## src/rtl/sqacc_pkg.sv

```systemverilog
// sqacc_pkg: shared types and widths for the square_accumulator slice.
//   state_e     : frame FSM states (ACCUM collects squares, HOLD presents sum)
//   SQ_W        : width of one square of a 3-bit operand
//   A_W         : operand width
//   FRAME_CNT_W : width of the delivered-frame counter
package sqacc_pkg;
   typedef enum logic {
      ACCUM = 1'b0,
      HOLD  = 1'b1
   } state_e;

   localparam int SQ_W        = 6;
   localparam int A_W         = 3;
   localparam int FRAME_CNT_W = 8;
endpackage

```

## src/rtl/square_accumulator_if.sv

```systemverilog
// square_accumulator_if: operand-in and frame-out handshakes.
//   in_valid/in_ready/a           : operand stream (producer -> accumulator)
//   out_valid/out_ready/sum       : frame result (accumulator -> consumer)
//   frame_cnt                     : completed frames delivered, wraps 255->0
// Modports: master = producer/consumer side, slave = accumulator side.
interface square_accumulator_if
   import sqacc_pkg::*;
#(
   parameter int ACC_W = 9
) ();
   logic                   in_valid;
   logic                   in_ready;
   logic [A_W-1:0]         a;
   logic                   out_valid;
   logic                   out_ready;
   logic [ACC_W-1:0]       sum;
   logic [FRAME_CNT_W-1:0] frame_cnt;

   modport master (
      output in_valid, a, out_ready,
      input  in_ready, out_valid, sum, frame_cnt
   );

   modport slave (
      input  in_valid, a, out_ready,
      output in_ready, out_valid, sum, frame_cnt
   );
endinterface

```

## src/rtl/sq3_unit.sv

```systemverilog
// sq3_unit: combinational 3-bit -> 6-bit squarer.
//   a_i  : unsigned operand
//   sq_o : a_i * a_i (0,1,4,9,16,25,36,49)
module sq3_unit
   import sqacc_pkg::*;
(
   input  logic [A_W-1:0]  a_i,
   output logic [SQ_W-1:0] sq_o
);
   always_comb begin
      sq_o = '0;
      case (a_i)
         3'd0:    sq_o = 6'd0;
         3'd1:    sq_o = 6'd1;
         3'd2:    sq_o = 6'd4;
         3'd3:    sq_o = 6'd9;
         3'd4:    sq_o = 6'd16;
         3'd5:    sq_o = 6'd25;
         3'd6:    sq_o = 6'd36;
         3'd7:    sq_o = 6'd49;
         default: sq_o = '0;
      endcase
   end
endmodule

```

## src/rtl/square_accumulator.sv

```systemverilog
// square_accumulator: sums N_SAMPLES squares of a 3-bit operand stream into
// one frame result and presents it on a valid/ready handshake.
//   clk   : rising-edge clock
//   rst_n : synchronous active-low reset
//   clr   : synchronous frame abort (ignored while a result is held)
//   bus   : square_accumulator_if.slave (operand in, frame sum out,
//           delivered-frame counter)
// Optional feature: define SQACC_SAT_EN to clamp each addition at
// 2^ACC_W - 1 instead of wrapping modulo 2^ACC_W.
module square_accumulator
   import sqacc_pkg::*;
#(
   parameter int N_SAMPLES = 8,
   parameter int ACC_W     = 9
) (
   input  logic                  clk,
   input  logic                  rst_n,
   input  logic                  clr,
   square_accumulator_if.slave   bus
);
   localparam int               CNT_W = $clog2(N_SAMPLES + 1);
   localparam logic [CNT_W-1:0] LAST  = CNT_W'(N_SAMPLES - 1);

   state_e                 state_q;
   logic [ACC_W-1:0]       acc_q;
   logic [ACC_W-1:0]       acc_d;
   logic [ACC_W-1:0]       sum_q;
   logic [CNT_W-1:0]       cnt_q;
   logic [FRAME_CNT_W-1:0] frame_cnt_q;
   logic                   out_valid_q;
   logic [SQ_W-1:0]        sq;

   sq3_unit u_sq (
      .a_i  (bus.a),
      .sq_o (sq)
   );

   // Ready depends only on state and clr, never on in_valid.
   assign bus.in_ready  = rst_n && (state_q == ACCUM) && !clr;
   assign bus.out_valid = out_valid_q;
   assign bus.sum       = sum_q;
   assign bus.frame_cnt = frame_cnt_q;

`ifdef SQACC_SAT_EN
   localparam int SUM_W = ACC_W + 1;
   logic [SUM_W-1:0] acc_wide;

   // One extra bit catches the carry; once clamped, acc stays at all-ones
   // because every later square is non-negative.
   always_comb begin
      acc_wide = {1'b0, acc_q} + SUM_W'(sq);
      acc_d    = acc_wide[ACC_W] ? '1 : acc_wide[ACC_W-1:0];
   end
`else
   always_comb begin
      acc_d = acc_q + ACC_W'(sq);
   end
`endif

   always_ff @(posedge clk) begin
      if (!rst_n) begin
         state_q     <= ACCUM;
         acc_q       <= '0;
         sum_q       <= '0;
         cnt_q       <= '0;
         frame_cnt_q <= '0;
         out_valid_q <= 1'b0;
      end else begin
         case (state_q)
            ACCUM: begin
               if (clr) begin
                  acc_q <= '0;
                  cnt_q <= '0;
               end else if (bus.in_valid) begin
                  if (cnt_q == LAST) begin
                     sum_q       <= acc_d;
                     acc_q       <= '0;
                     cnt_q       <= '0;
                     out_valid_q <= 1'b1;
                     state_q     <= HOLD;
                  end else begin
                     acc_q <= acc_d;
                     cnt_q <= cnt_q + CNT_W'(1);
                  end
               end
            end
            HOLD: begin
               if (bus.out_ready) begin
                  out_valid_q <= 1'b0;
                  frame_cnt_q <= frame_cnt_q + FRAME_CNT_W'(1);
                  state_q     <= ACCUM;
               end
            end
            default: state_q <= ACCUM;
         endcase
      end
   end
endmodule

```

## src/flat_wrapper.sv

```systemverilog
// flat-port wrapper written by rule: the top's interface ports become plain ports
module square_accumulator_flat import sqacc_pkg::*;
#(
   parameter int N_SAMPLES = 8,
   parameter int ACC_W     = 9
)
  (clk, rst_n, clr, bus_in_valid, bus_a, bus_out_ready, bus_in_ready, bus_out_valid, bus_sum, bus_frame_cnt);
  square_accumulator_if #(.ACC_W(ACC_W)) bus_i ();
  input  logic clk;
  input  logic rst_n;
  input  logic clr;
  input wire logic [$bits(bus_i.in_valid)-1:0] bus_in_valid;
  input wire logic [$bits(bus_i.a)-1:0] bus_a;
  input wire logic [$bits(bus_i.out_ready)-1:0] bus_out_ready;
  output wire logic [$bits(bus_i.in_ready)-1:0] bus_in_ready;
  output wire logic [$bits(bus_i.out_valid)-1:0] bus_out_valid;
  output wire logic [$bits(bus_i.sum)-1:0] bus_sum;
  output wire logic [$bits(bus_i.frame_cnt)-1:0] bus_frame_cnt;
  assign bus_i.in_valid = bus_in_valid;
  assign bus_i.a = bus_a;
  assign bus_i.out_ready = bus_out_ready;
  assign bus_in_ready = bus_i.in_ready;
  assign bus_out_valid = bus_i.out_valid;
  assign bus_sum = bus_i.sum;
  assign bus_frame_cnt = bus_i.frame_cnt;
  square_accumulator #(.N_SAMPLES(N_SAMPLES), .ACC_W(ACC_W)) u_core (.clk(clk), .rst_n(rst_n), .clr(clr), .bus(bus_i));
endmodule
```

## config.mk

```make
export PLATFORM = ihp-sg13g2
export DESIGN_NAME = square_accumulator_flat
export DESIGN_NICKNAME = d
export VERILOG_FILES = /design/src/rtl/sqacc_pkg.sv /design/src/rtl/square_accumulator_if.sv /design/src/rtl/sq3_unit.sv /design/src/rtl/square_accumulator.sv /design/src/flat_wrapper.sv
export SDC_FILE = /design/constraint.sdc
export NUM_CORES = 1
export LEC_CHECK = 0
export BUFFER_PORTS_ARGS = -buffer_cell sg13g2_buf_2
export CAP_MARGIN = 0
export CORE_MARGIN = 24
export CORE_UTILIZATION = 50
export CTS_BUF_LIST = sg13g2_buf_8
export DETAILED_ROUTE_END_ITERATION = 10
export PLACE_DENSITY = 0.72
export SLEW_MARGIN = 10
export SYNTH_ARGS = -nofsm -noshare
export SYNTH_HDL_FRONTEND = slang
export SYNTH_HIERARCHICAL = 1
export SYNTH_SLANG_ARGS = --single-unit
```

## constraint.sdc

```tcl
create_clock -name clk -period 2.63 [get_ports clk]
set_input_delay 0.1315 -clock clk [delete_from_list [all_inputs] [get_ports clk]]
set_output_delay 0.1315 -clock clk [all_outputs]
set_load 0.01 [all_outputs]
```

## ihp-sg13g2_excerpts/config.mk

```make
# From ihp-sg13g2/config.mk (excerpt)
# A value set with ?= is a default, which the design's own settings replace.
export DONT_USE_CELLS += \
sg13g2_lgcp_1 \
sg13g2_sighold \
sg13g2_slgcp_1 \
sg13g2_dfrbp_2
export IO_PLACER_V ?= Metal2
export IO_PLACER_H ?= Metal3
export CORE_MARGIN ?= 17.5
export PLACE_DENSITY ?= 0.65
export MIN_ROUTING_LAYER    ?= Metal2
export MAX_ROUTING_LAYER    ?= Metal5
```

## ihp-sg13g2_excerpts/tech.lef

```lef
# From ihp-sg13g2/lef/sg13g2_tech.lef (excerpt)
LAYER Metal2
  TYPE ROUTING ;
  DIRECTION VERTICAL ;
  PITCH 0.48 ;
  WIDTH 0.20 ;
END Metal2
LAYER Metal3
  TYPE ROUTING ;
  DIRECTION HORIZONTAL ;
  PITCH 0.42 ;
  WIDTH 0.20 ;
END Metal3
LAYER Metal4
  TYPE ROUTING ;
  DIRECTION VERTICAL ;
  PITCH 0.48 ;
  WIDTH 0.20 ;
END Metal4
LAYER Metal5
  TYPE ROUTING ;
  DIRECTION HORIZONTAL ;
  PITCH 0.42 ;
  WIDTH 0.20 ;
END Metal5
# From ihp-sg13g2/lef/sg13g2_stdcell.lef (excerpt)
SITE CoreSite
  CLASS CORE ;
  SIZE 0.48 BY 3.78 ;
END CoreSite
```

## ihp-sg13g2_excerpts/setRC.tcl

```tcl
# From ihp-sg13g2/setRC.tcl (excerpt)
# Resistance in kohm and capacitance in pF, per um of wire. Final timing uses extracted values instead.
set_layer_rc -layer Metal2 -resistance 2.53519E-03 -capacitance 1.69121E-04
set_layer_rc -layer Metal3 -resistance 1.54329E-03 -capacitance 1.82832E-04
set_layer_rc -layer Metal4 -resistance 6.31424E-04 -capacitance 1.66454E-04
set_layer_rc -layer Metal5 -resistance 6.84051E-04 -capacitance 8.57431E-05
set_wire_rc -signal -resistance 2.07259E-03 -capacitance 1.73072E-04
set_wire_rc -clock -resistance 2.48603E-03 -capacitance 1.44812E-04
```

## ihp-sg13g2_excerpts/cells.lib

```liberty
/* Excerpt of the cell library that the flow read, with its values unchanged. It holds, for a
   selection of cell families, the type with the most total area after synthesis of the first run.
   It also covers part of the worst setup path after layout of the first run. Delay tables are given
   for some arcs of that path. Other cells, attributes and tables are omitted. */
/* ihp-sg13g2/lib/sg13g2_stdcell_typ_1p20V_25C.lib */
library (sg13g2_stdcell_typ_1p20V_25C) {
  delay_model : table_lookup;
  capacitive_load_unit (1,pf);
  leakage_power_unit : "1pW";
  time_unit : "1ns";
  voltage_unit : "1V";
  nom_temperature : 25;
  nom_voltage : 1.2;
  operating_conditions (sg13g2_stdcell_typ_1p20V_25C) {
    process : 1;
    temperature : 25;
    voltage : 1.2;
  }
  lu_table_template (TIMING_DELAY_7x7ds1) {
    variable_1 : input_net_transition;
    variable_2 : total_output_net_capacitance;
  }
  cell (sg13g2_a21oi_1) {
    area : 9.072;
    cell_leakage_power : 114.477;
    pin (Y) {
      direction : "output";
      function : "!((A1*A2)+B1)";
    }
    pin (A1) {
      direction : "input";
      capacitance : 0.00301392;
      rise_capacitance : 0.00298592;
      fall_capacitance : 0.00304192;
    }
    pin (A2) {
      direction : "input";
      capacitance : 0.00304949;
      rise_capacitance : 0.00309582;
      fall_capacitance : 0.00300316;
    }
    pin (B1) {
      direction : "input";
      capacitance : 0.00287829;
      rise_capacitance : 0.0029488;
      fall_capacitance : 0.00280779;
    }
  }
  cell (sg13g2_and2_1) {
    area : 9.072;
    pin (X) {
      direction : "output";
      function : "(A*B)";
      timing () {
        related_pin : "B";
        timing_sense : positive_unate;
        timing_type : combinational;
        cell_rise (TIMING_DELAY_7x7ds1) {
          index_1 ("0.0186, 0.0966, 0.174, 0.3294, 0.6408, 1.263, 2.5074");
          index_2 ("0.001, 0.0234, 0.039, 0.0648, 0.108, 0.18, 0.3");
          values ( \
            "0.0708644, 0.139707, 0.183297, 0.254913, 0.374553, 0.573992, 0.906072", \
            "0.101782, 0.171414, 0.21506, 0.286705, 0.406499, 0.60576, 0.938076", \
            "0.12286, 0.19369, 0.237393, 0.309169, 0.428788, 0.628273, 0.960245", \
            "0.153264, 0.226618, 0.270243, 0.341977, 0.461873, 0.661303, 0.993491", \
            "0.194895, 0.275986, 0.319144, 0.390797, 0.510158, 0.709518, 1.04161", \
            "0.249501, 0.343695, 0.388548, 0.460117, 0.57928, 0.778562, 1.11102", \
            "0.321032, 0.436225, 0.485923, 0.559083, 0.679413, 0.879465, 1.2122" \
          );
        }
      }
    }
    pin (A) {
      direction : "input";
      capacitance : 0.00254256;
      rise_capacitance : 0.00254437;
      fall_capacitance : 0.00254074;
    }
    pin (B) {
      direction : "input";
      capacitance : 0.00253612;
      rise_capacitance : 0.0025895;
      fall_capacitance : 0.00248274;
    }
  }
  cell (sg13g2_dfrbpq_1) {
    area : 48.9888;
    cell_leakage_power : 510.516;
    pin (Q) {
      direction : "output";
      function : "IQ";
    }
    pin (CLK) {
      direction : "input";
      capacitance : 0.00276968;
      rise_capacitance : 0.00296935;
      fall_capacitance : 0.00253673;
    }
    pin (D) {
      direction : "input";
      capacitance : 0.00141962;
      rise_capacitance : 0.00140953;
      fall_capacitance : 0.00142972;
    }
    pin (RESET_B) {
      direction : "input";
      capacitance : 0.00508666;
      rise_capacitance : 0.00509659;
      fall_capacitance : 0.00507838;
    }
    ff (IQ,IQN) {
      clear : "RESET_B'";
      clocked_on : "CLK";
      next_state : "D";
    }
  }
  cell (sg13g2_nand3_1) {
    area : 9.072;
    pin (Y) {
      direction : "output";
      function : "!(A*B*C)";
      timing () {
        related_pin : "A";
        timing_sense : negative_unate;
        timing_type : combinational;
        cell_rise (TIMING_DELAY_7x7ds1) {
          index_1 ("0.0186, 0.0966, 0.174, 0.3294, 0.6408, 1.263, 2.5074");
          index_2 ("0.001, 0.0234, 0.039, 0.0648, 0.108, 0.18, 0.3");
          values ( \
            "0.0256186, 0.0893872, 0.132626, 0.204086, 0.323584, 0.523091, 0.854981", \
            "0.0492942, 0.132368, 0.176997, 0.248766, 0.368561, 0.568178, 0.900278", \
            "0.0610425, 0.166523, 0.216295, 0.290763, 0.410918, 0.610094, 0.942383", \
            "0.0764684, 0.219743, 0.282208, 0.3685, 0.496372, 0.6983, 1.03041", \
            "0.093772, 0.296743, 0.380926, 0.493789, 0.64748, 0.868578, 1.20932", \
            "0.109851, 0.394886, 0.516224, 0.669968, 0.874703, 1.14801, 1.53438", \
            "0.116703, 0.512206, 0.685813, 0.909425, 1.19502, 1.56868, 2.06045" \
          );
        }
      }
    }
    pin (A) {
      direction : "input";
      capacitance : 0.00287977;
      rise_capacitance : 0.00291574;
      fall_capacitance : 0.0028438;
    }
    pin (B) {
      direction : "input";
      capacitance : 0.00300949;
      rise_capacitance : 0.00311491;
      fall_capacitance : 0.00290407;
    }
    pin (C) {
      direction : "input";
      capacitance : 0.00297917;
      rise_capacitance : 0.00310025;
      fall_capacitance : 0.00285809;
    }
  }
  cell (sg13g2_nor2_1) {
    area : 7.2576;
    cell_leakage_power : 82.9235;
    pin (Y) {
      direction : "output";
      function : "!(A+B)";
    }
    pin (A) {
      direction : "input";
      capacitance : 0.00304068;
      rise_capacitance : 0.00301218;
      fall_capacitance : 0.00306918;
    }
    pin (B) {
      direction : "input";
      capacitance : 0.00291906;
      rise_capacitance : 0.00299277;
      fall_capacitance : 0.00284534;
    }
  }
}
```

== Yosys cells after proc, flatten, opt, wreduce, memory -nomap -nowiden ==
Memories as Yosys holds them, arrays and structs flattened.
Cells that the tools add are included.
Word-level totals
  flip-flop bits (word level): 32
  word-level logic and storage cells: 41
  memories: 1
  input bits: 8
  output and inout port bits: 19
  ROM bits: 40
Memory list
  (name not given): words 8, bits a word 5, rd ports 1, clocked after memory_dff 0, wr ports 0, RTL line sq3_unit.sv:12  | case (a_i)
Operators by class
  equality and inequality tests: 5
  reductions and logical operators: 8
  bitwise operators: 2
  multiplexer cells: 16
  add/subtract/negate cells: 3
Operators with widths (number)
  two-way mux 9 bit: 3
  two-way mux 4 bit: 3
  adder 9 x 6 -> 9 bit: 1
  adder 8 x 1 -> 8 bit (second input constant): 1
  two-way mux 1 bit: 8
  inequality test 2 bit (second input constant): 4
  AND reduction 4 bit: 2
  adder 4 x 1 -> 4 bit (second input constant): 1
  == test 4 x 3 -> 1 bit (second input constant): 1
  one-hot mux 1 bit (2 select lines): 2
  AND reduction 2 bit: 2
  logical AND 1 bit: 2
  NOT 1 bit: 2
  nonzero test 2 bit: 1
  zero test 1 bit: 1

== Logic depth before layout (Yosys ltp) ==
Gate-level depths: netlist of the first run.
  depth in word-level cells: 5
  mapped depth: 8
  depth with buffers taken out: 8

== Modules after synthesis ==
The synthesis of the first run kept the hierarchy.
Modules (own cells, without submodules)
  square_accumulator: times used 1, cells an instance 224, seq. area each 1567.6 um^2, area each 3447.2 um^2
  sq3_unit: times used 1, cells an instance 8, seq. area each 0.0 um^2, area each 76.2 um^2

== Least setup slack after synthesis of the first run ==
No wires, ideal clock.
  path kind: input to register
  start point: input port bus_a[1]
  end point: register u_core.acc_q[7]
  path slack: 1.252 ns
  arrival: 1.253 ns
  cell stages on the path: 8
  buffers on the path: 0
  library setup time: 0.125 ns
  data required time: 2.505 ns
  cell sequence: nor2b_2 nor2b_1 nor2_1 nor3_2 a221oi_1 nor4_2 mux2_2 a21oi_2
On the way
  longest elaborated chain between the ends: 5
Ends and longest elaborated chain
  start: declaration: RTL line flat_wrapper.sv:13  | input wire logic [$bits(bus_i.a)-1:0] bus_a;
  memory read (8 x 5 bit)
  net u_core.sq[4]: RTL line square_accumulator.sv:31  | logic [SQ_W-1:0] sq;
  adder 9 x 6 -> 9 bit: RTL line square_accumulator.sv:56  | acc_d = acc_q + ACC_W'(sq);
  two-way mux 9 bit: RTL line square_accumulator.sv:75  | if (cnt_q == LAST) begin
  two-way mux 9 bit: RTL line square_accumulator.sv:74  | end else if (bus.in_valid) begin
  two-way mux 9 bit: RTL line square_accumulator.sv:71  | if (clr) begin
  end signal: assignment: RTL line square_accumulator.sv:63  | acc_q <= '0;
  end signal: assignment: RTL line square_accumulator.sv:72  | acc_q <= '0;
  end signal: assignment: RTL line square_accumulator.sv:77  | acc_q <= '0;
  end: declaration: RTL line square_accumulator.sv:25  | logic [ACC_W-1:0] acc_q;
The timed path passes the listed nets, and every way through them passes these cells. The select of a mux whose other input is x is not followed.
A chain may end at the register's enable or synchronous reset.

== Worst setup path in the final report of the first run ==
  start point: register u_core.cnt_q[0]
  end point: register u_core.sum_q[8], in the netlist u_core/bus.sum[8]
On the way
  longest elaborated chain between the ends: 2
Ends and longest elaborated chain
  start: declaration: RTL line square_accumulator.sv:28  | logic [CNT_W-1:0] cnt_q;
  start signal: assignment: RTL line square_accumulator.sv:83  | cnt_q <= cnt_q + CNT_W'(1);
  == test 4 x 3 -> 1 bit: RTL line square_accumulator.sv:75
  AND reduction 4 bit (no line)
  end signal: assignment: RTL line square_accumulator.sv:64  | sum_q <= '0;
  end signal: assignment: RTL line square_accumulator.sv:76  | sum_q <= acc_d;
  end: declaration: RTL line square_accumulator.sv:27  | logic [ACC_W-1:0] sum_q;
No other way between the ends.

== Cells and area after synthesis of the first run, for the excerpt's cell types ==
Instances and area
  dfrbpq_1: number 32, area 1567.6 um^2
  nor2_1: number 30, area 217.7 um^2
  a21oi_1: number 19, area 172.4 um^2
  nand3_1: number 14, area 127.0 um^2
  and2_1: number 9, area 81.6 um^2
  other types (29): number 128, area 1357.0 um^2
  total: number 232, area 3523.4 um^2

== Slew, load and delay along the final worst setup path of the first run ==
Extracted parasitics: loads include the wires, and delays are computed at the effective capacitance, not at the whole load.
Start of the path
  path kind: register to register
  clock arrival at the launching flip-flop: 0.1680 ns
Arc by arc
  dfrbpq_1: timing arc CLK -> Q, transitions rise -> rise, wire delay to the input 0.0000 ns, input transition 0.0251 ns, fanout 6, load 0.0232 pF, arc delay 0.2239 ns
  nand3_1: timing arc A -> Y, transitions rise -> fall, wire delay to the input 0.0002 ns, input transition 0.1003 ns, fanout 2, load 0.0072 pF, arc delay 0.1110 ns
  nor2_1: timing arc B -> Y, transitions fall -> rise, wire delay to the input 0.0000 ns, input transition 0.0910 ns, fanout 4, load 0.0187 pF, arc delay 0.1702 ns
  and2_1: timing arc B -> X, transitions rise -> rise, wire delay to the input 0.0002 ns, input transition 0.1732 ns, fanout 5, load 0.0243 pF, arc delay 0.1956 ns
  buf_1: timing arc A -> X, transitions rise -> rise, wire delay to the input 0.0004 ns, input transition 0.1073 ns, fanout 8, load 0.0416 pF, arc delay 0.2026 ns
  buf_1: timing arc A -> X, transitions rise -> rise, wire delay to the input 0.0006 ns, input transition 0.1744 ns, fanout 6, load 0.0260 pF, arc delay 0.1781 ns
  nand4_1: timing arc D -> Y, transitions rise -> fall, wire delay to the input 0.0001 ns, input transition 0.1129 ns, fanout 1, load 0.0051 pF, arc delay 0.1461 ns
  mux2_1: timing arc A1 -> X, transitions fall -> fall, wire delay to the input 0.0000 ns, input transition 0.1006 ns, fanout 1, load 0.0051 pF, arc delay 0.1437 ns
  nand3_1: timing arc A -> Y, transitions fall -> rise, wire delay to the input 0.0000 ns, input transition 0.0417 ns, fanout 1, load 0.0042 pF, arc delay 0.0424 ns
End of the path
  arrival: 1.5833 ns
  data required time: 2.6747 ns
  path slack: 1.0914 ns

==> summary.md, run 1 <==
| Metric | Value |
|---|---|
| Worst Tran Pin Value | `296.6 ps` |
| Max Cap Viol | `0` |
| Critical path arrival | `approximately 1600 ps` |
| Routed WL | `5997 µm` |
| GRT Metal3 Usage | `between 8 and 9%` |
| Setup Viol. Count Final | `0` |
| Hold/Removal Path Class | `primary input to flop` |
| Slowest CP cell | `dfrbpq_1` |
| Gr usage total | `4.983%` |
| Highest net fanout along the worst path | `8` |
| Post-CTS Setup Bufs | `0` |
| Rel. slew slack | `88.17%` |
| Fin. Hold Viols | `0` |
| Area delta synth->final | `18.85%` |
| PwrDens | `about 270 nW/µm²` |
| Main synth FF type | `dfrbpq_1` |
| GR peak layer | `Metal2` |
| Worst Setup End Kind | `flop` |
| Register area | `approximately 1600 µm²` |
| VDD IR max | `1.247 mV` |
| Grt Metal4 use | `0%` |
| Synthesized flop and latch total | `32` |
| Largest net degree at the start of global routing | `9` |
| Post-layout util | `a little over three fifths` |
| Worst Path Class, Setup | `flop to flop` |
| Hold-fix buffers, CTS | `0` |
| Diode count | `0` |
| Post-synth top area share | `44.49%` |
| Clk buf depth | `2` |
| CP Launch Type | `flop` |
| Multi-input combinational cell area | `1813 µm²` |
| Synth top area cells | `dfrbpq_1, nor2_1, a21oi_1, nand2_1, xnor2_1` |
| Global-route wire length before repair | `9756 µm` |
| Pins over their fanout limit | `0` |
| Max Fclk | `approximately 0.65 GHz` |
| Initial drt markers | `between 150 and 200` |
| Total CTS buffers | `9` |
| Slowest stage delay, CP | `roughly 220 ps` |
| Initial Utilization | `around 53%` |
| Final setup skew | `2.445 ps` |
| Port Buf Inserts | `26` |
| Root Buffer | `buf_8` |
| Leak | `0.1707 µW` |
| WL/cell | `20.12 µm` |
| Post-route total power | `1120 µW` |
| CTS resizes | `0` |
| Final period utilization | `58.50%` |
| Drt pass-1 iters | `4` |
| Clock slew at reported path FFs | `30 ps` |
| Crit path required time | `2670 ps` |
| Die width | `131.9 µm` |
| Sequential area share after synthesis | `44.49%` |
| Outcome | `completed` |
| Layout cell share with drive strength beyond 1 | `13.76%` |
| Yosys warns | `5` |
| Distinct cells, synth | `34` |
| I/O pin count | `27` |
| Tap cell count | `0` |
| Clock sink total | `32` |
| Mapped cell area | `3524 µm²` |
| RSZ-0062 raised after global routing | `false` |
| Die ar. | `17410 µm²` |
| TritonCTS clock tree | `done` |
| Worst-Skew Late Latency | `170 ps` |
| Synth area leader | `dfrbpq_1` |
| Metal2 Resource Use GR | `between 10 and 15%` |
| Tmin final | `1539 ps` |
| # DRC | `0` |
| Setup TNS | `0 ps` |
| Slew Limit Fails | `0` |
| Die Y | `approximately 130 µm` |
| Detailed Place HPWL | `around 4600 µm` |
| Grt ovf | `0` |
| Synth Instances | `232` |
| GP Congestion | `0.4827` |
| Mapped Avg Cell Area | `15.19 µm²` |
| Initial antenna violation count | `0` |
| Cells along the critical path | `nand3_1 > nor2_1 > and2_1 > buf_1 > buf_1 > nand4_1 > mux2_1 > nand3_1` |
| NumNets Final | `308` |
| Commonest cells after routing, fill and taps aside | `dfrbpq_1, tiehi, nor2_1` |
| Via count | `1679` |
| Number of global-route vias before repair | `approximately 1700` |
| Htree depth | `3` |
| DRT antenna net count | `0` |
| Rows | `21` |
| Fillers | `348` |
| Vias per cell | `5.634` |
| Core ar. | `roughly 6600 µm²` |
power breakdown:
group / switching [µW] / internal (µW)
combinational: 42.0 / 25.5
clock: 134 / 250
sequential: 3.48 / 665
total: 179 / 941
cell usage after synthesis (2+ instances only):
cell	n
nand4_1	8
nor2b_1	2
xor2_1	7
nand2_1	20
nand3b_1	8
a21o_1	3
a221oi_1	3
dfrbpq_1	32
nand3_1	14
xnor2_1	10
a21oi_1	19
and2_1	9
buf_1	7
nand2b_1	10
or2_1	2
nor2_1	30
or4_1	2
nor3_1	5
buf_2	5
mux2_1	4
inv_1	6
o21ai_1	11
a22oi_1	4
metal layers:
metal	up-vias	part of all wire, %	routed length (µm)
Metal5	-	0	0
Metal4	0	0.85	51
Metal3	20	44	2614
Metal2	735	56	3331
Metal1	924	-	-
final timing paths:
| check | startpoint | end | slack [ps] | cells after the start |
|---|---|---|---|---|
| hold reg to reg | u_core/cnt_q[3]$_SDFFE_PN0P_ | u_core/cnt_q[3]$_SDFFE_PN0P_ | 270 | 2 |
| hold / removal | rst_n | u_core/acc_q[7]$_SDFFE_PN0P_ | 170 | 3 |
| setup / recovery | u_core/cnt_q[0]$_SDFFE_PN0P_ | u_core/bus.sum[8]$_SDFFE_PN0P_ | 1090 | 8 |
| setup reg to reg | u_core/cnt_q[0]$_SDFFE_PN0P_ | u_core/bus.sum[8]$_SDFFE_PN0P_ | 1090 | 8 |
state kept, by name, indices dropped and copies added (netlist names):
name                  flops
u_core/bus.out_valid      1
u_core/state_q            1
u_core/bus.frame_cnt      8
u_core/bus.sum            9
u_core/cnt_q              4
u_core/acc_q              9
cell families after synthesis:
| logic type | after synthesis | synth area share, % |
|---|---|---|
| xor+xnor | 17 | 7.003 |
| mux | 5 | 2.626 |
| flops | 32 | 44.49 |
| buf+inv | 18 | 3.656 |
| other cells | 2 | 0.4120 |
| simple gates | 117 | 30.12 |
| compound gates | 41 | 11.69 |
through the flow:
stage | setup slack (ps) | hold WS, ps | std cells | area, µm²
detailed placement | 1004 | 262.3 | 289 | 3975
CTS | 1085 | 163.1 | 298 | 4188
global placement | 1082 | 261.9 | 289 | 3975
floorplan | 1252 | 249.5 | 263 | 3749
finish | 1091 | 172.0 | 298 | 4188
global route | 949.8 | 174.2 | 298 | 4188
worst max-delay path, delay by kind of cell (launching register included):
family                 cells  cell delay (ps)
AND/OR/NAND/NOR            5              670
buffers and inverters      2              380
flip-flops                 1              220
multiplexers               1              140
layout make-up:
class                   count  area share, %
inverters                   6         0.7799
clock buffers               9          5.069
flip-flops and latches     32          37.43
multi-input cells         180          43.28
repair buffers             38          7.712
tie cells                  33          5.719
Note: power is estimated with default switching activity, not from simulation.
==> inputs of run 2 (changes only) <==
--- a/config.mk
+++ b/config.mk
@@ -11,7 +11,7 @@
 export CORE_UTILIZATION = 50
 export CTS_BUF_LIST = sg13g2_buf_8
 export DETAILED_ROUTE_END_ITERATION = 10
-export PLACE_DENSITY = 0.72
+export PLACE_DENSITY = 0.74
 export SLEW_MARGIN = 10
 export SYNTH_ARGS = -nofsm -noshare
 export SYNTH_HDL_FRONTEND = slang
==> constraint.sdc (replaced) <==
create_clock -name clk -period 1.4 [get_ports clk]
set_input_delay 0.07 -clock clk [delete_from_list [all_inputs] [get_ports clk]]
set_output_delay 0.07 -clock clk [all_outputs]
set_load 0.01 [all_outputs]
==> summary.md, run 2 (synthesis gave the netlist of run 1 again) <==
| Metric | Value |
|---|---|
| Outcome | `completed` |
| Post-route total power | `2099 µW (+87%)` |
| Worst Setup End Kind | `flop` |
| Hold/Removal Path Class | `primary input to flop` |
| Register area | `1568 µm² (unchanged)` |
| Post-CTS Setup Bufs | `0 (unchanged)` |
| Setup TNS | `0 ps (unchanged)` |
| Htree depth | `3 (unchanged)` |
| Commonest cells after routing, fill and taps aside | `dfrbpq_1, tiehi, nor2_1` |
| CTS resizes | `0 (unchanged)` |
| Global-route wire length before repair | `10270 µm (+5.2%)` |
| Worst Tran Pin Value | `251.6 ps (-45.01 ps)` |
| Hold Slack | `145.5 ps (-26.53 ps)` |
| Root Buffer | `buf_8` |
| Total CTS buffers | `9 (unchanged)` |
| Setup Viol. Count Final | `0 (unchanged)` |
| Metal3 wire length | `2796 µm (+7.0%)` |
| Finished Cell Area | `4255 µm² (+1.6%)` |
| Metal4 wire length | `228 µm (+350%)` |
| Leak | `0.1672 µW (-2.1%)` |
| Rel. slew slack | `89.96% (+1.8 points)` |
| CP Launch Type | `flop` |
| Pins over their fanout limit | `0 (unchanged)` |
| Die ar. | `17410 µm² (unchanged)` |
| Post-layout util | `64.18% (+1.0 points)` |
| PwrDens | `493.4 nW/µm² (+84%)` |
| Largest net degree at the start of global routing | `9 (unchanged)` |
| Diode count | `0 (unchanged)` |
| Worst-Skew Late Latency | `170 ps (about the same)` |
| Initial Utilization | `53.15% (unchanged)` |
| Via count | `1729 (+3.0%)` |
| I/O pin count | `27 (unchanged)` |
| Vias per cell | `5.650 (+0.29%)` |
| Final period utilization | `92.18% (+34 points)` |
| Initial antenna violation count | `0 (unchanged)` |
| Detailed Place HPWL | `4834 µm (+4.8%)` |
| Max Cap Viol | `0 (unchanged)` |
| Clock slew at reported path FFs | `20 ps (about the same)` |
| DRT Metal2 WL | `3054 µm (-8.3%)` |
| Post-DP Area | `4041 µm² (+1.6%)` |
| Fillers | `353 (+1.4%)` |
| Initial drt markers | `98 (-37%)` |
| DRT antenna net count | `0 (unchanged)` |
| Routed WL | `6079 µm (+1.4%)` |
| GR peak layer | `Metal2` |
| Metal2 Resource Use GR | `12.36% (-0.026 points)` |
| Worst Path Class, Setup | `flop to flop` |
| Area delta synth->final | `20.75%` |
| Die Y | `131.9 µm (unchanged)` |
| # DRC | `0 (unchanged)` |
| Rows | `21 (unchanged)` |
| Clk buf depth | `2 (unchanged)` |
| Crit path required time | `1440 ps (-1230 ps)` |
| Clock sink total | `32 (unchanged)` |
| RSZ-0062 raised after global routing | `false` |
| Layout cell share with drive strength beyond 1 | `14.05% (+0.29 points)` |
| Slew Limit Fails | `0 (unchanged)` |
| WL/cell | `19.87 µm (-1.3%)` |
| Drt pass-1 iters | `4 (unchanged)` |
| Tmin final | `1291 ps (-248.1 ps)` |
| GRT Metal3 Usage | `8.678% (+0.65 points)` |
| Grt ovf | `0 (unchanged)` |
| Tap cell count | `0 (unchanged)` |
| Grt Metal4 use | `0% (unchanged)` |
| Die width | `131.9 µm (unchanged)` |
| TritonCTS clock tree | `done` |
| Fin. Hold Viols | `0 (unchanged)` |
| Port Buf Inserts | `26 (unchanged)` |
| Multi-input combinational cell area | `1813 µm² (unchanged)` |
| Core ar. | `6630 µm² (unchanged)` |
| Critical path arrival | `1330 ps (-250 ps)` |
| Final setup skew | `3.007 ps (+0.5628 ps)` |
| GP Congestion | `0.4793 (-0.70%)` |
| NumNets Final | `316 (+2.6%)` |
| VDD IR max | `3.834 mV (+210%)` |
| Max Fclk | `0.7749 GHz (+19%)` |
| Number of global-route vias before repair | `1804 (+6.0%)` |
| Hold-fix buffers, CTS | `0 (unchanged)` |
| Highest net fanout along the worst path | `5 (-3)` |
| Gr usage total | `5.161% (+0.18 points)` |
-- run 2: cell types whose count changed in the layout (fill, tap and decap cells not counted), sizes merged --
| cell | delta |
|---|---|
| buf | +8 |
-- run 2: critical path, cell delays in order, from the launching register on --
cell and delay (ps):
dfrbpq_1 210, a22oi_1 90, o21ai_1 170, a221oi_1 160, nor4_2 190, buf_2 140
mux2_1 160, nand3_1 40
-- run 2: layout make-up --
type	count	share of cell area [%]
clock buffers	9	4.989
inverters	6	0.7676
multi-input cells	180	42.60
flip-flops and latches	32	36.84
tie cells	33	5.629
repair buffers	46	9.168
-- run 2: stage by stage --
step,setup slack (ps),cells
CTS,93.67,306
finish,109.4,306
global placement,66.38,297
global route,6.130,306
detailed placement,18.18,297
floorplan,83.68,263
-- run 2: final timing paths --
path | slack, ps | cells past startpoint | endpoint | start
worst max register to register | 110 | 7 | u_core/bus.sum[8]$_SDFFE_PN0P_ | u_core/acc_q[0]$_SDFFE_PN0P_
worst max-delay path | 110 | 7 | u_core/bus.sum[8]$_SDFFE_PN0P_ | u_core/acc_q[0]$_SDFFE_PN0P_
worst min-delay path | 150 | 3 | u_core/cnt_q[3]$_SDFFE_PN0P_ | clr
worst min register to register | 270 | 2 | u_core/cnt_q[3]$_SDFFE_PN0P_ | u_core/cnt_q[3]$_SDFFE_PN0P_
-- run 2: metal layers --
metal,vias up,part of all wire [%]
Metal5,-,0
Metal4,0,3.8
Metal3,39,46
Metal2,745,50
Metal1,945,-
-- run 2: report_power, final --
| group | total, µW | internal (µW) | switching (µW) |
|---|---|---|---|
| combinational | 132 | 51.4 | 80.7 |
| clock | 711 | 470 | 241 |
| sequential | 1260 | 1250 | 6.99 |
==> inputs of run 3 (changes only) <==
--- a/config.mk
+++ b/config.mk
@@ -15,5 +15,4 @@
 export SLEW_MARGIN = 10
 export SYNTH_ARGS = -nofsm -noshare
 export SYNTH_HDL_FRONTEND = slang
-export SYNTH_HIERARCHICAL = 1
 export SYNTH_SLANG_ARGS = --single-unit
==> summary.md, run 3 <==
| Metric | Value |
|---|---|
| Port Buf Inserts | `26 (unchanged)` |
| Hold/Removal Path Class | `primary input to flop` |
| Post-CTS Setup Bufs | `0 (unchanged)` |
| Drt pass-1 iters | `4 (unchanged)` |
| Commonest cells after routing, fill and taps aside | `nor2_1, tiehi, dfrbpq_1` |
| Synth top area cells | `dfrbpq_1, nor2_1, o21ai_1, a21oi_1, nand3_1` |
| Grt ovf | `0 (unchanged)` |
| Number of global-route vias before repair | `1775 (-1.6%)` |
| Clock sink total | `32 (unchanged)` |
| I/O pin count | `27 (unchanged)` |
| Root Buffer | `buf_8` |
| Final setup skew | `4.016 ps (+1.008 ps)` |
| Fin. Hold Viols | `0 (unchanged)` |
| Initial antenna violation count | `0 (unchanged)` |
| Setup Viol. Count Final | `0 (unchanged)` |
| Highest net fanout along the worst path | `5 (unchanged)` |
| Gr usage total | `5.477% (+0.32 points)` |
| # DRC | `0 (unchanged)` |
| Tap cell count | `0 (unchanged)` |
| Outcome | `completed` |
| TritonCTS clock tree | `done` |
| Setup TNS | `0 ps (unchanged)` |
| WL/cell | `20.84 µm (+4.9%)` |
| Distinct cells, synth | `30 (-12%)` |
| Layout cell share with drive strength beyond 1 | `13.21% (-0.84 points)` |
| Post-synth top area share | `44.17% (-0.32 points)` |
| GP Congestion | `0.4957 (+3.4%)` |
| CP Launch Type | `flop` |
| Commonest cells post-synth | `nor2_1, dfrbpq_1, o21ai_1` |
| NumNets Final | `328 (+3.8%)` |
| Rel. slew slack | `91.70% (+1.7 points)` |
| Die width | `132.3 µm (+0.23%)` |
| Mapped Avg Cell Area | `14.60 µm² (-3.8%)` |
| Vias per cell | `5.717 (+1.2%)` |
| Max Cap Viol | `0 (unchanged)` |
| VDD IR max | `3.838 mV (+0.12%)` |
| Most frequent cell after synthesis | `nor2_1` |
| Post-route total power | `2099 µW (about the same)` |
| Post-layout util | `63.46% (-0.72 points)` |
| Largest net degree at the start of global routing | `9 (unchanged)` |
| Worst Path Class, Setup | `flop to flop` |
| PwrDens | `496.1 nW/µm² (+0.54%)` |
| Die ar. | `17490 µm² (+0.46%)` |
| Final period utilization | `94.41% (+2.2 points)` |
| Tmin final | `1322 ps (+31.19 ps)` |
| Critical path arrival | `1380 ps (+50 ps)` |
| Clk buf depth | `2 (unchanged)` |
| Main synth FF type | `dfrbpq_1` |
| Crit path required time | `1450 ps (about the same)` |
| Die Y | `132.3 µm (+0.23%)` |
| Leak | `0.1680 µW (+0.50%)` |
| DRT antenna net count | `0 (unchanged)` |
| Worst Setup End Kind | `flop` |
| Detailed Place HPWL | `5190 µm (+7.4%)` |
| Initial Utilization | `53.22% (+0.077 points)` |
| Synth area leader | `dfrbpq_1` |
| Routed WL | `6628 µm (+9.0%)` |
| Core ar. | `6668 µm² (+0.57%)` |
| Worst-Skew Late Latency | `170 ps (about the same)` |
| Htree depth | `3 (unchanged)` |
| Rows | `21 (unchanged)` |
| Mapped cell area | `3549 µm² (+0.72%)` |
| Global-route wire length before repair | `10530 µm (+2.6%)` |
| Slew Limit Fails | `0 (unchanged)` |
| RSZ-0062 raised after global routing | `false` |
| Clock slew at reported path FFs | `30 ps (about the same)` |
| Worst Tran Pin Value | `208.2 ps (-43.46 ps)` |
| Total CTS buffers | `9 (unchanged)` |
| Max Fclk | `0.7566 GHz (-2.4%)` |
| Pins over their fanout limit | `0 (unchanged)` |
| Diode count | `0 (unchanged)` |
| Most common cell after layout, fill and taps aside | `nor2_1` |
| Yosys warns | `1 (-4)` |
| Synthesized flop and latch total | `32 (unchanged)` |
| Area delta synth->final | `19.22%` |
| Synth Instances | `243 (+4.7%)` |
| Initial drt markers | `112 (+14%)` |
| Via count | `1818 (+5.1%)` |
| Sequential area share after synthesis | `44.17% (-0.32 points)` |
## run 3: cell count changes in the layout (fill, tap and decap cells not counted), moves of 4 or more
cell,change
o21ai_1,+14
inv_1,+11
nor2_1,+10
nand2b_1,-9
nand3b_1,-6
a21oi_1,+4
and2_1,-4
nand2_1,-4
## run 3: power by group
part	switching, µW	internal, µW
registers	5.13	1250
clock network	258	470
logic	78.7	39.6
## run 3: layout make-up
type,count,area [µm²]
repair buffers,46,384.7
flip-flops and latches,32,1571
inverters,17,92.53
clock buffers,9,212.3
fillers,374,2437
multi-input cells,182,1738
tie cells,32,232.2
## run 3: worst max-delay path, cell delays in order (launching register included)
cell and delay [ps]:
dfrbpq_1 220, nand4_1 170, o21ai_1 160, a21oi_2 100
o21ai_1 160, xnor2_1 160, mux2_1 200, nand2_2 30
## run 3: final timing paths
kind,cells after the start,start,to,slack (ps)
worst max-delay path,7,u_core.acc_q[0]$_SDFFE_PN0P_,u_core.acc_q[5]$_SDFFE_PN0P_,80
worst min-delay path,3,rst_n,u_core.cnt_q[3]$_SDFFE_PN0P_,100
worst min register to register,2,u_core.cnt_q[2]$_SDFFE_PN0P_,u_core.cnt_q[2]$_SDFFE_PN0P_,290
worst max register to register,7,u_core.acc_q[0]$_SDFFE_PN0P_,u_core.acc_q[5]$_SDFFE_PN0P_,80
## run 3: metrics by stage
stage	hold slack (ps)	std cells	area, µm²	setup WS (ps)
2_1_floorplan	221.0	274	3774	152.8
3_5_place_dp	271.0	309	4008	24.24
3_3_place_gp	275.0	309	4008	21.32
4_1_cts	88.70	318	4220	17.33
5_1_grt	98.29	318	4231	20.72
6_report	104.4	318	4231	78.24
## run 3: logic make-up after synthesis
kind of cell           Yosys count  share of synthesized area, %
AO/OA/AOI/OAI                   61                         16.71
XOR/XNOR                        16                         6.544
buffers and inverters           28                         6.851
flip-flops                      32                         44.17
multiplexers                     2                         1.023
other                            1                        0.2045
AND/OR/NAND/NOR                103                         24.49
## run 3: layer usage
layer / up-vias / global-route usage, % / wire length, µm
Metal2: 798 / 13.17 / 3377
Metal1: 972 / - / -
Metal4: 0 / 0.1836 / 263
Metal3: 48 / 9.032 / 2987
Metal5: - / 0 / 0
## run 3: what timing repair did
item                                   CTS  global route
hold buffers                             0             0
resized for setup                        0             3
endpoints found under the hold margin    0             0
setup endpoints to repair                0             9
